--- src/rtl/gb_pkg.sv ---
// gb_pkg: shared Game Boy I/O addresses and timer types
package gb_pkg;
  localparam logic [15:0] ADDR_DIV  = 16'hFF04;
  localparam logic [15:0] ADDR_TIMA = 16'hFF05;
  localparam logic [15:0] ADDR_TMA  = 16'hFF06;
  localparam logic [15:0] ADDR_TAC  = 16'hFF07;
  localparam logic [15:0] ADDR_IF   = 16'hFF0F;
  typedef enum logic [1:0] {
    TAC_4096 = 2'b00,
    TAC_262K = 2'b01,
    TAC_65K  = 2'b10,
    TAC_16K  = 2'b11
  } tac_sel_t;
  typedef enum logic [1:0] {T_RUN, T_WAIT, T_RELOAD} timer_state_t;
endpackage

--- src/rtl/gb_div_counter.sv ---
// gb_div_counter: free-running 16-bit divider, TAC tap mux and falling-edge TIMA increment
// Ports: Clk/reset_n; div_clr_i (DIV write), tac_i (TAC value after this edge);
//        div_o (DIV byte), tima_inc_o (TIMA increments at this edge)
module gb_div_counter
  import gb_pkg::*;
(
  input  logic       Clk,
  input  logic       reset_n,
  input  logic       div_clr_i,
  input  logic [2:0] tac_i,
  output logic [7:0] div_o,
  output logic       tima_inc_o
);
  logic [15:0] div_q, div_d;
  logic        tick_q, tick_d, tap;
  tac_sel_t    sel;
  // tick is judged on the post-edge values, so a DIV clear or TAC change that
  // drops it counts as a falling edge just like the divider rolling over
  always_comb begin
    div_d      = div_clr_i ? 16'd0 : div_q + 16'd1;
    sel        = tac_sel_t'(tac_i[1:0]);
    tap        = sel == TAC_262K ? div_d[3] : sel == TAC_65K ? div_d[5] : sel == TAC_16K ? div_d[7] : div_d[9];
    tick_d     = tac_i[2] & tap;
    tima_inc_o = tick_q & ~tick_d;
    div_o      = div_q[15:8];
  end
  always_ff @(posedge Clk or negedge reset_n)
    if (!reset_n) begin
      div_q  <= '0;
      tick_q <= 1'b0;
    end else begin
      div_q  <= div_d;
      tick_q <= tick_d;
    end
endmodule

--- src/rtl/gb_timer.sv ---
// gb_timer: DMG timer/divider registers FF04-FF07 with delayed TIMA reload and timer irq
// Ports: Clk/reset_n; mem_addr/mem_wren/wr_data (CPU write side);
//        rd_data/rd_sel (read mux, FF when unselected); irq_timer (one-clock IF bit 2 request)
module gb_timer
  import gb_pkg::*;
#(
  parameter logic [15:0] BASE_ADDR = ADDR_DIV,
  parameter int          OVF_DELAY = 4
) (
  input  logic        Clk,
  input  logic        reset_n,
  input  logic [15:0] mem_addr,
  input  logic        mem_wren,
  input  logic [7:0]  wr_data,
  output logic [7:0]  rd_data,
  output logic        rd_sel,
  output logic        irq_timer
);
  localparam int CW = OVF_DELAY > 1 ? $clog2(OVF_DELAY) : 1;
  timer_state_t  state_q;
  logic [7:0]    tima_q, tma_q, div;
  logic [2:0]    tac_q, tac_d;
  logic [CW-1:0] ovf_cnt_q;
  logic [15:0]   off;
  logic          we_div, we_tima, we_tma, we_tac, tima_inc, irq_q;
  always_comb begin
    off       = mem_addr - BASE_ADDR;
    rd_sel    = off < 16'd4;
    we_div    = mem_wren & rd_sel & (off[1:0] == 2'd0);
    we_tima   = mem_wren & rd_sel & (off[1:0] == 2'd1);
    we_tma    = mem_wren & rd_sel & (off[1:0] == 2'd2);
    we_tac    = mem_wren & rd_sel & (off[1:0] == 2'd3);
    tac_d     = we_tac ? wr_data[2:0] : tac_q;
    rd_data   = !rd_sel ? 8'hFF : off[1:0] == 2'd0 ? div : off[1:0] == 2'd1 ? tima_q : off[1:0] == 2'd2 ? tma_q : {5'b11111, tac_q};
    irq_timer = irq_q;
  end
  gb_div_counter u_div (
    .Clk       (Clk),
    .reset_n   (reset_n),
    .div_clr_i (we_div),
    .tac_i     (tac_d),
    .div_o     (div),
    .tima_inc_o(tima_inc)
  );
  // WAIT is left on the edge where ovf_cnt reaches 0, so RELOAD is the last
  // cycle TIMA reads 00 and the reload plus irq land on the edge after it
  always_ff @(posedge Clk or negedge reset_n)
    if (!reset_n) begin
      state_q   <= T_RUN;
      tima_q    <= '0;
      tma_q     <= '0;
      tac_q     <= '0;
      ovf_cnt_q <= '0;
      irq_q     <= 1'b0;
    end else begin
      tac_q <= tac_d;
      irq_q <= state_q == T_RELOAD;
      if (we_tma) tma_q <= wr_data;
      case (state_q)
        T_RUN:
          if (we_tima) tima_q <= wr_data;
          else if (tima_inc && tima_q == 8'hFF) begin
            tima_q    <= '0;
            ovf_cnt_q <= CW'(OVF_DELAY - 1);
            state_q   <= T_WAIT;
          end else if (tima_inc) tima_q <= tima_q + 8'd1;
        T_WAIT:
          if (we_tima) begin
            tima_q  <= wr_data;
            state_q <= T_RUN;
          end else begin
            if (tima_inc) tima_q <= tima_q + 8'd1;
            ovf_cnt_q <= ovf_cnt_q - 1'b1;
            if (ovf_cnt_q <= CW'(1)) state_q <= T_RELOAD;
          end
        T_RELOAD: begin
          // a TMA write in this cycle reaches TIMA directly; TIMA writes are dropped
          tima_q  <= we_tma ? wr_data : tma_q;
          state_q <= T_RUN;
        end
        default: state_q <= T_RUN;
      endcase
    end
endmodule
--- config.mk ---
export PLATFORM = ihp-sg13g2
export DESIGN_NAME = gb_timer
export DESIGN_NICKNAME = d
export VERILOG_FILES = /design/src/rtl/gb_pkg.sv /design/src/rtl/gb_div_counter.sv /design/src/rtl/gb_timer.sv
export SDC_FILE = /design/constraint.sdc
export NUM_CORES = 1
export LEC_CHECK = 0
export ABC_AREA = 1
export BUFFER_PORTS_ARGS = -buffer_cell sg13g2_buf_2
export CORE_MARGIN = 24
export CORE_UTILIZATION = 60
export CTS_BUF_LIST = sg13g2_buf_16
export CTS_CLUSTER_SIZE = 4
export DETAILED_ROUTE_END_ITERATION = 16
export GPL_TIMING_DRIVEN = 0
export MAX_ROUTING_LAYER = Metal4
export PLACE_DENSITY = 0.82
export RECOVER_POWER = 100
export SETUP_SLACK_MARGIN = 0.3
export SLEW_MARGIN = 10
export SYNTH_ARGS = -nofsm -noshare
export SYNTH_HDL_FRONTEND = slang
export SYNTH_SLANG_ARGS = --single-unit
--- constraint.sdc ---
create_clock -name Clk -period 3.2 [get_ports Clk]
set_input_delay 0.64 -clock Clk [delete_from_list [all_inputs] [get_ports Clk]]
set_output_delay 0.64 -clock Clk [all_outputs]
set_load 0.005 [all_outputs]
==> results of run 1 <==
-- layout make-up --
class | count | area (sq um)
fill | 296 | 1570
sequential | 41 | 2010
clock buffer | 9 | 408
timing repair buffer | 51 | 417
clock inverter | 7 | 38.1
buffer | 6 | 43.5
inverter | 50 | 272
multi-input combinational | 221 | 1910
-- placed cells by master, fill, tap and decap left out, drive strengths merged --
master | synthesis | layout
a21o | 1 | 1
a21oi | 24 | 24
a22oi | 10 | 10
and2 | 1 | 1
buf | 6 | 66
dfrbpq | 41 | 41
inv | 50 | 57
mux2 | 2 | 2
nand2 | 67 | 67
nand2b | 8 | 8
nand3 | 19 | 19
nand3b | 1 | 1
nand4 | 4 | 4
nor2 | 39 | 39
nor2b | 3 | 3
nor3 | 15 | 15
nor4 | 1 | 1
o21ai | 22 | 22
xnor2 | 3 | 3
xor2 | 1 | 1
-- worst max-delay path: stages --
cell	delay, ps
buf_2	60
nor2_2	60
inv_1	40
nor2_2	40
nand2_1	50
nor2_1	80
buf_1	130
buf_1	200
nand4_1	160
nand3_1	80
nand2_1	60
nor2_1	80
nor2b_1	60
nand2_1	100
nand3_1	190
nor3_1	290
nand3_1	170
nand2_1	60
nand3_1	70
nand2b_1	50
nand2_1	50
-- cells by family (layout without fill, tap and decap cells) --
| group | Yosys count | count (layout) | synth area share, % |
|---|---|---|---|
| simple gates | 158 | 158 | 30.6 |
| flops | 41 | 41 | 47.1 |
| xor+xnor | 4 | 4 | 1.36 |
| mux | 2 | 2 | 0.851 |
| buf+inv | 56 | 123 | 7.45 |
| compound gates | 57 | 57 | 12.6 |
-- power groups by stage --
stage / clock network, W / logic [W] / registers, W
2_1_floorplan: 0 / 0.0000299 / 0.000715
6_report: 0.000582 / 0.0000589 / 0.000712
4_1_cts: 0.000585 / 0.0000594 / 0.000712
5_1_grt: 0.000609 / 0.0000660 / 0.000713
3_3_place_gp: 0 / 0.0000530 / 0.000716
3_5_place_dp: 0 / 0.0000586 / 0.000717
-- layer usage --
metal   share of wire, %  vias up
Metal5                 0        -
Metal2                53     1041
Metal3                43       73
Metal4               4.4        0
Metal1                 -     1193
-- final timing paths --
| path | startpoint | to | slack, ps |
|---|---|---|---|
| max | mem_addr[6] | tima_q[7] | 520 |
| min | u_div.div_q[0] | u_div.div_q[0] | 290 |
| max reg2reg | u_div.div_q[0] | tima_q[7] | 830 |
| min reg2reg | u_div.div_q[0] | u_div.div_q[0] | 290 |
| max in group asynchronous | reset_n | u_div.div_q[10] | 1850 |
| min in group asynchronous | reset_n | tma_q[3] | 820 |
-- registers in the layout, summed over array words and instances, names as in the netlist --
register,flops
u_div.div_q,16
tima_q,8
tma_q,8
tac_q,3
ovf_cnt_q,2
state_q,2
irq_timer,1
u_div.tick_q,1
-- through the flow --
stage	total power, W	std cells	hold slack (ps)
after floorplan	0.000745	318	260
after CTS	0.00136	385	292
after global routing	0.00139	385	304
after detailed placement	0.000775	369	286
after global placement	0.000769	354	278
final	0.00135	385	290
==> flow_summary_export.csv, run 1 <==
group,metric,value,unit
clock_network,cts_resized,0,
yosys,synth_top_area_cell,"dfrbpq_1",
timing,rsz0062_at_grt,"false",
setup_path,cp-start-kind,"input pin",
setup_path,cp_data_arrival_time,2720,ps
run,drv_cap,0,
yosys,synth_area_leaders,"dfrbpq_1 (47%), nand2_1 (11%), inv_1 (6.4%)",
yosys,synth_area,4260,sq um
setup_path,worstPathMaxFanout,8,
yosys,yosys_warnings,1,
yosys,synth_most_common_cell,"nand2_1",
drt,metal2Wirelength,4.55,mm
clock_network,cts_buffer_depth,2,
place,place.port_buffers,36,
floorplanning,chipWidth,132,microns
timing,finClkSkew,3.71,ps
grt,grt_pass1_vias,2370,
outcome,outcome,"completed",
grt,grt_pass1_wl,14.0,mm
drt,drc_errors,0,
setup_path,criticalPathCategory,"input pin to flop",
timing,drv_slew,0,
finish,utilization,76.4,%
timing,drv_fanout,0,
worst_hold_path,hold_path_depth,1,
clock_network,cts_tree,"done",
floorplanning,core,6670,sq um
worst_hold_path,hp-class,"flop to flop",
power_and_ir_drop,powerDensity,265,nW/um^2
power_and_ir_drop,internal_power,0.00114,W
setup_path,cp.required,3240,ps
grt,grt_use_metal2,17.5,%
grt,grt_use_metal4,0.315,%
yosys,ys_dominant_reg_cell,"dfrbpq_1",
timing,worstMarginPinSlew,291,ps
power_and_ir_drop,clkPwrFrac,43.0,%
finish,final_area,5100,sq um
drt,detail-route-antenna-nets,0,
clock_network,cts.hold.buffers_added,0,
yosys,synth_cell_type_count,24,
clock_network,cts_setup_buffers,0,
drt,firstDrtPassIters,4,
clock_network,cts_buffers,9,
place,place_ws,513,ps
timing,fin_setup_tns,0,ps
clock_network,clk_latency,160,ps
floorplanning,tapCellCount,0,
drt,avgRoutedWirePerCell,22.5,microns
floorplanning,dieArea,17500,sq um
power_and_ir_drop,power_leakage,131,nW
yosys,syn_avg_cell_area,13.4,sq um
grt,grtUsageTotal,9.71,%
clock_network,h-tree-depth,3,
drt,drt_iter0_drc,161,
power_and_ir_drop,p_switching,0.000210,W
drt,wirelength,8.65,mm
power_and_ir_drop,p_seq_share,52.6,%
timing,finalCritPeriodShare,83.8,%
place,hpwl,6.88,mm
floorplanning,rows,21,
grt,grt_overflow_total,0,
power_and_ir_drop,p_sw_share,15.5,%
place,routabilityCongestion,0.607,
finish,antenna_cells,0,
power_and_ir_drop,ir_drop,0.00191,V
clock_network,cts.sinks,41,
yosys,synthesis.nets,345,
place,post_dp_cell_area,4700,sq um
yosys,netlist.area_leader.share,47.1,%
drt,wl_metal4,378,microns
drt,vias,2307,
drt,metal3_wirelength,3.72,mm
finish,area_growth,19.5,%
grt,grt_max_degree,9,
finish,drive_gt1_share,10.4,%
floorplanning,initial_core_util,63.9,%
yosys,synthCells,318,
finish,fin_nets,407,
clock_network,clkTransAtPathRegs,20,ps
power_and_ir_drop,p_comb_share,4.4,%
timing,fmax,0.373,GHz
grt,grt-busiest-layer,"Metal2",
setup_path,reg2reg_depth,15,
timing,finalSetupViolCount,0,
grt,metal3_usage,11.0,%
floorplanning,ios,37,
timing,hold_viol,0,
timing,max_slew_margin,88.4,%
timing,finalWorstSetupSlack,519,ps
yosys,yosys-top-cells-count,"nand2_1 (64), inv_1 (50), dfrbpq_1 (41)",
drt,vias_per_cell,5.99,
floorplanning,dieHeight,132,microns
setup_path,end_kind,"flop",
yosys,ys_seq_area_share,47.1,%
timing,period_minus_slack,2680,ps
grt,antenna_found_initial,0,
clock_network,root_buffer,"buf_16",
yosys,synth_seq_cells,41,
Note: power is estimated with default switching activity, not from simulation.
==> run 2, diff against run 1 <==
--- a/config.mk
+++ b/config.mk
@@ -8,13 +8,13 @@
 export ABC_AREA = 1
 export BUFFER_PORTS_ARGS = -buffer_cell sg13g2_buf_2
 export CORE_MARGIN = 24
-export CORE_UTILIZATION = 60
+export CORE_UTILIZATION = 52
 export CTS_BUF_LIST = sg13g2_buf_16
 export CTS_CLUSTER_SIZE = 4
 export DETAILED_ROUTE_END_ITERATION = 16
 export GPL_TIMING_DRIVEN = 0
 export MAX_ROUTING_LAYER = Metal4
-export PLACE_DENSITY = 0.82
+export PLACE_DENSITY = 0.75
 export RECOVER_POWER = 100
 export SETUP_SLACK_MARGIN = 0.3
 export SLEW_MARGIN = 10
==> constraint.sdc (replaced) <==
create_clock -name Clk -period 2.4 [get_ports Clk]
set_input_delay 0.48 -clock Clk [delete_from_list [all_inputs] [get_ports Clk]]
set_output_delay 0.48 -clock Clk [all_outputs]
set_load 0.005 [all_outputs]
==> run 2 against run 1 <==
  * Hold slack is essentially flat
  * First-iteration DRC count grew 1.9%
  * Highest routed layer unchanged
  * Total power grew 34%
  * Critical path type unchanged
==> flow_summary_export.csv, run 2 (same netlist as run 1, synthesis figures left out) <==
group,metric,value,unit
outcome,outcome,"completed",
setup_path,cp_common_cell,"nand2_2",
timing,fin_setup_tns,0,ps
power_and_ir_drop,ir_drop,0.00402,V
grt,grt_max_degree,9,
drt,firstDrtPassIters,4,
drt,drt_iter0_drc,164,
finish,largest_register_ffs,16,
drt,metal3_wirelength,3.37,mm
clock_network,cts_buffers,9,
setup_path,cp-start-kind,"input pin",
setup_path,crit_chain,"buf_2 > nor2_2 > inv_2 > nor2_2 > nand2_2 > nor2_1 > nand3_1 > buf_1 > o21ai_1 > nand2_1 > nor2_1 > nor2b_1 > nand2_2 > nand4_1 > nor3_2 > nand4_1 > buf_4 > nand2_2 > nand2_2 > nand2_2",
setup_path,worstPathMaxFanout,5,
floorplanning,core,7850,sq um
worst_hold_path,hp-class,"flop to flop",
place,hpwl,6.61,mm
power_and_ir_drop,powerDensity,336,nW/um^2
setup_path,end_kind,"flop",
timing,rsz0062_at_grt,"true",
timing,period_minus_slack,2190,ps
timing,finalWorstSetupSlack,211,ps
finish,drive_gt1_share,15.7,%
drt,avgRoutedWirePerCell,21.6,microns
clock_network,clkTransAtPathRegs,20,ps
finish,area_growth,26.2,%
finish,most-common-layout-cells,"nand2_1 (56), inv_1 (54), buf_1 (42)",
finish,layout_commonest_cell,"nand2_1",
finish,antenna_cells,0,
floorplanning,ios,37,
grt,grt_use_metal4,0.668,%
setup_path,critPathMaxStageDelay,180,ps
setup_path,cp_num_buf_inv,4,
floorplanning,dieArea,19200,sq um
timing,hold_viol,0,
drt,wirelength,8.67,mm
timing,finClkSkew,1.52,ps
floorplanning,dieHeight,139,microns
drt,metal2Wirelength,4.73,mm
grt,grt_use_metal2,16.0,%
setup_path,cp.required,2440,ps
grt,antenna_found_initial,0,
timing,drv_fanout,0,
run,drv_cap,0,
grt,grt_pass1_vias,2279,
grt,grt_pass1_wl,13.5,mm
floorplanning,tapCellCount,0,
setup_path,path_delay_family,"simple AND/OR/NAND/NOR gates",
grt,grt_overflow_total,0,
timing,finalSetupViolCount,0,
place,place_ws,-87.4,ps
timing,drv_slew,0,
clock_network,cts.hold.buffers_added,0,
drt,wl_metal4,566,microns
grt,grt-busiest-layer,"Metal2",
clock_network,root_buffer,"buf_16",
floorplanning,chipWidth,139,microns
drt,vias,2340,
drt,detail-route-antenna-nets,0,
clock_network,cts_tree,"done",
timing,worstMarginPinSlew,267,ps
finish,fin_nets,423,
grt,grtUsageTotal,8.68,%
finish,regMostFlops,"u_div.div_q",
floorplanning,rows,23,
timing,max_slew_margin,89.3,%
timing,finalCritPeriodShare,91.2,%
setup_path,cp_data_arrival_time,2230,ps
setup_path,cp_slowest_cell,"o21ai_1",
power_and_ir_drop,power_leakage,186,nW
clock_network,cts.sinks,41,
timing,fmax,0.457,GHz
clock_network,clk_latency,160,ps
drt,drc_errors,0,
finish,reg.largest.list,"u_div.div_q x16, tima_q x8, tma_q x8",
floorplanning,initial_core_util,54.3,%
setup_path,criticalPathCategory,"input pin to flop",
grt,metal3_usage,9.24,%
clock_network,h-tree-depth,3,
place,routabilityCongestion,0.584,
clock_network,cts_buffer_depth,2,
place,place.port_buffers,36,
drt,vias_per_cell,5.84,
[run 2: worst paths after layout]
check | from | endpoint | slack, ps | cells after the start
hold reg to reg | u_div.div_q[0] | u_div.div_q[0] | 290 | 1
max in group asynchronous | reset_n | tac_q[2] | 1260 | 4
hold / removal | u_div.div_q[0] | u_div.div_q[0] | 290 | 1
setup reg to reg | u_div.div_q[0] | ovf_cnt_q[0] | 270 | 15
setup / recovery | mem_addr[6] | ovf_cnt_q[0] | 210 | 20
min in group asynchronous | reset_n | u_div.div_q[15] | 640 | 2
[run 2: final cells by class]
type | count | area [sq um]
fill | 412 | 2460
buffer | 6 | 59.9
timing repair buffer | 67 | 619
clock inverter | 7 | 38.1
clock buffer | 9 | 408
multi-input combinational | 221 | 1970
inverter | 50 | 278
sequential | 41 | 2010
[run 2: layer usage]
layer / vias up / part of all wire (%)
Metal1: 1226 / -
Metal2: 1039 / 55
Metal3: 75 / 39
Metal4: 0 / 6.5
Metal5: - / 0
[run 2: repair_timing]
item | 4_1_cts | 5_1_grt
setup buffers | 5 | 11
gates resized for setup | 5 | 21
setup endpoints to repair | 7 | 11
gates cloned | 0 | 0
pin swaps | 4 | 20
endpoints found under the hold margin | 0 | 0
[run 2: power breakdown]
part / internal [W] / switching [W]
combinational: 0.0000344 / 0.0000464
clock: 0.000553 / 0.000226
sequential: 0.000940 / 0.00000981
[run 2: per-stage QoR]
stage / instances / power, W / instance area [sq um] / util (%) / hold slack (ps)
4_1_cts: 390 / 0.00182 / 5210 / 66.4 / 289
3_5_place_dp: 369 / 0.00103 / 4700 / 59.9 / 283
6_report: 401 / 0.00181 / 5380 / 68.6 / 291
5_1_grt: 401 / 0.00186 / 5380 / 68.6 / 311
3_3_place_gp: 354 / 0.00103 / 4590 / 58.5 / 279
2_1_floorplan: 318 / 0.000994 / 4260 / - / 260
[run 2: worst register-to-register path: stages, from the launching register on]
cell and delay, ps:
dfrbpq_1 210, nand3_1 210, nor3_1 230, nand4_1 220
nor3_1 200, nor2b_1 80, nand3_1 50, nand2_1 60
nand2_2 60, nand4_1 170, nor3_2 140, nand4_1 130
buf_4 120, nand2_2 50, nand2_2 70, nand2_2 30
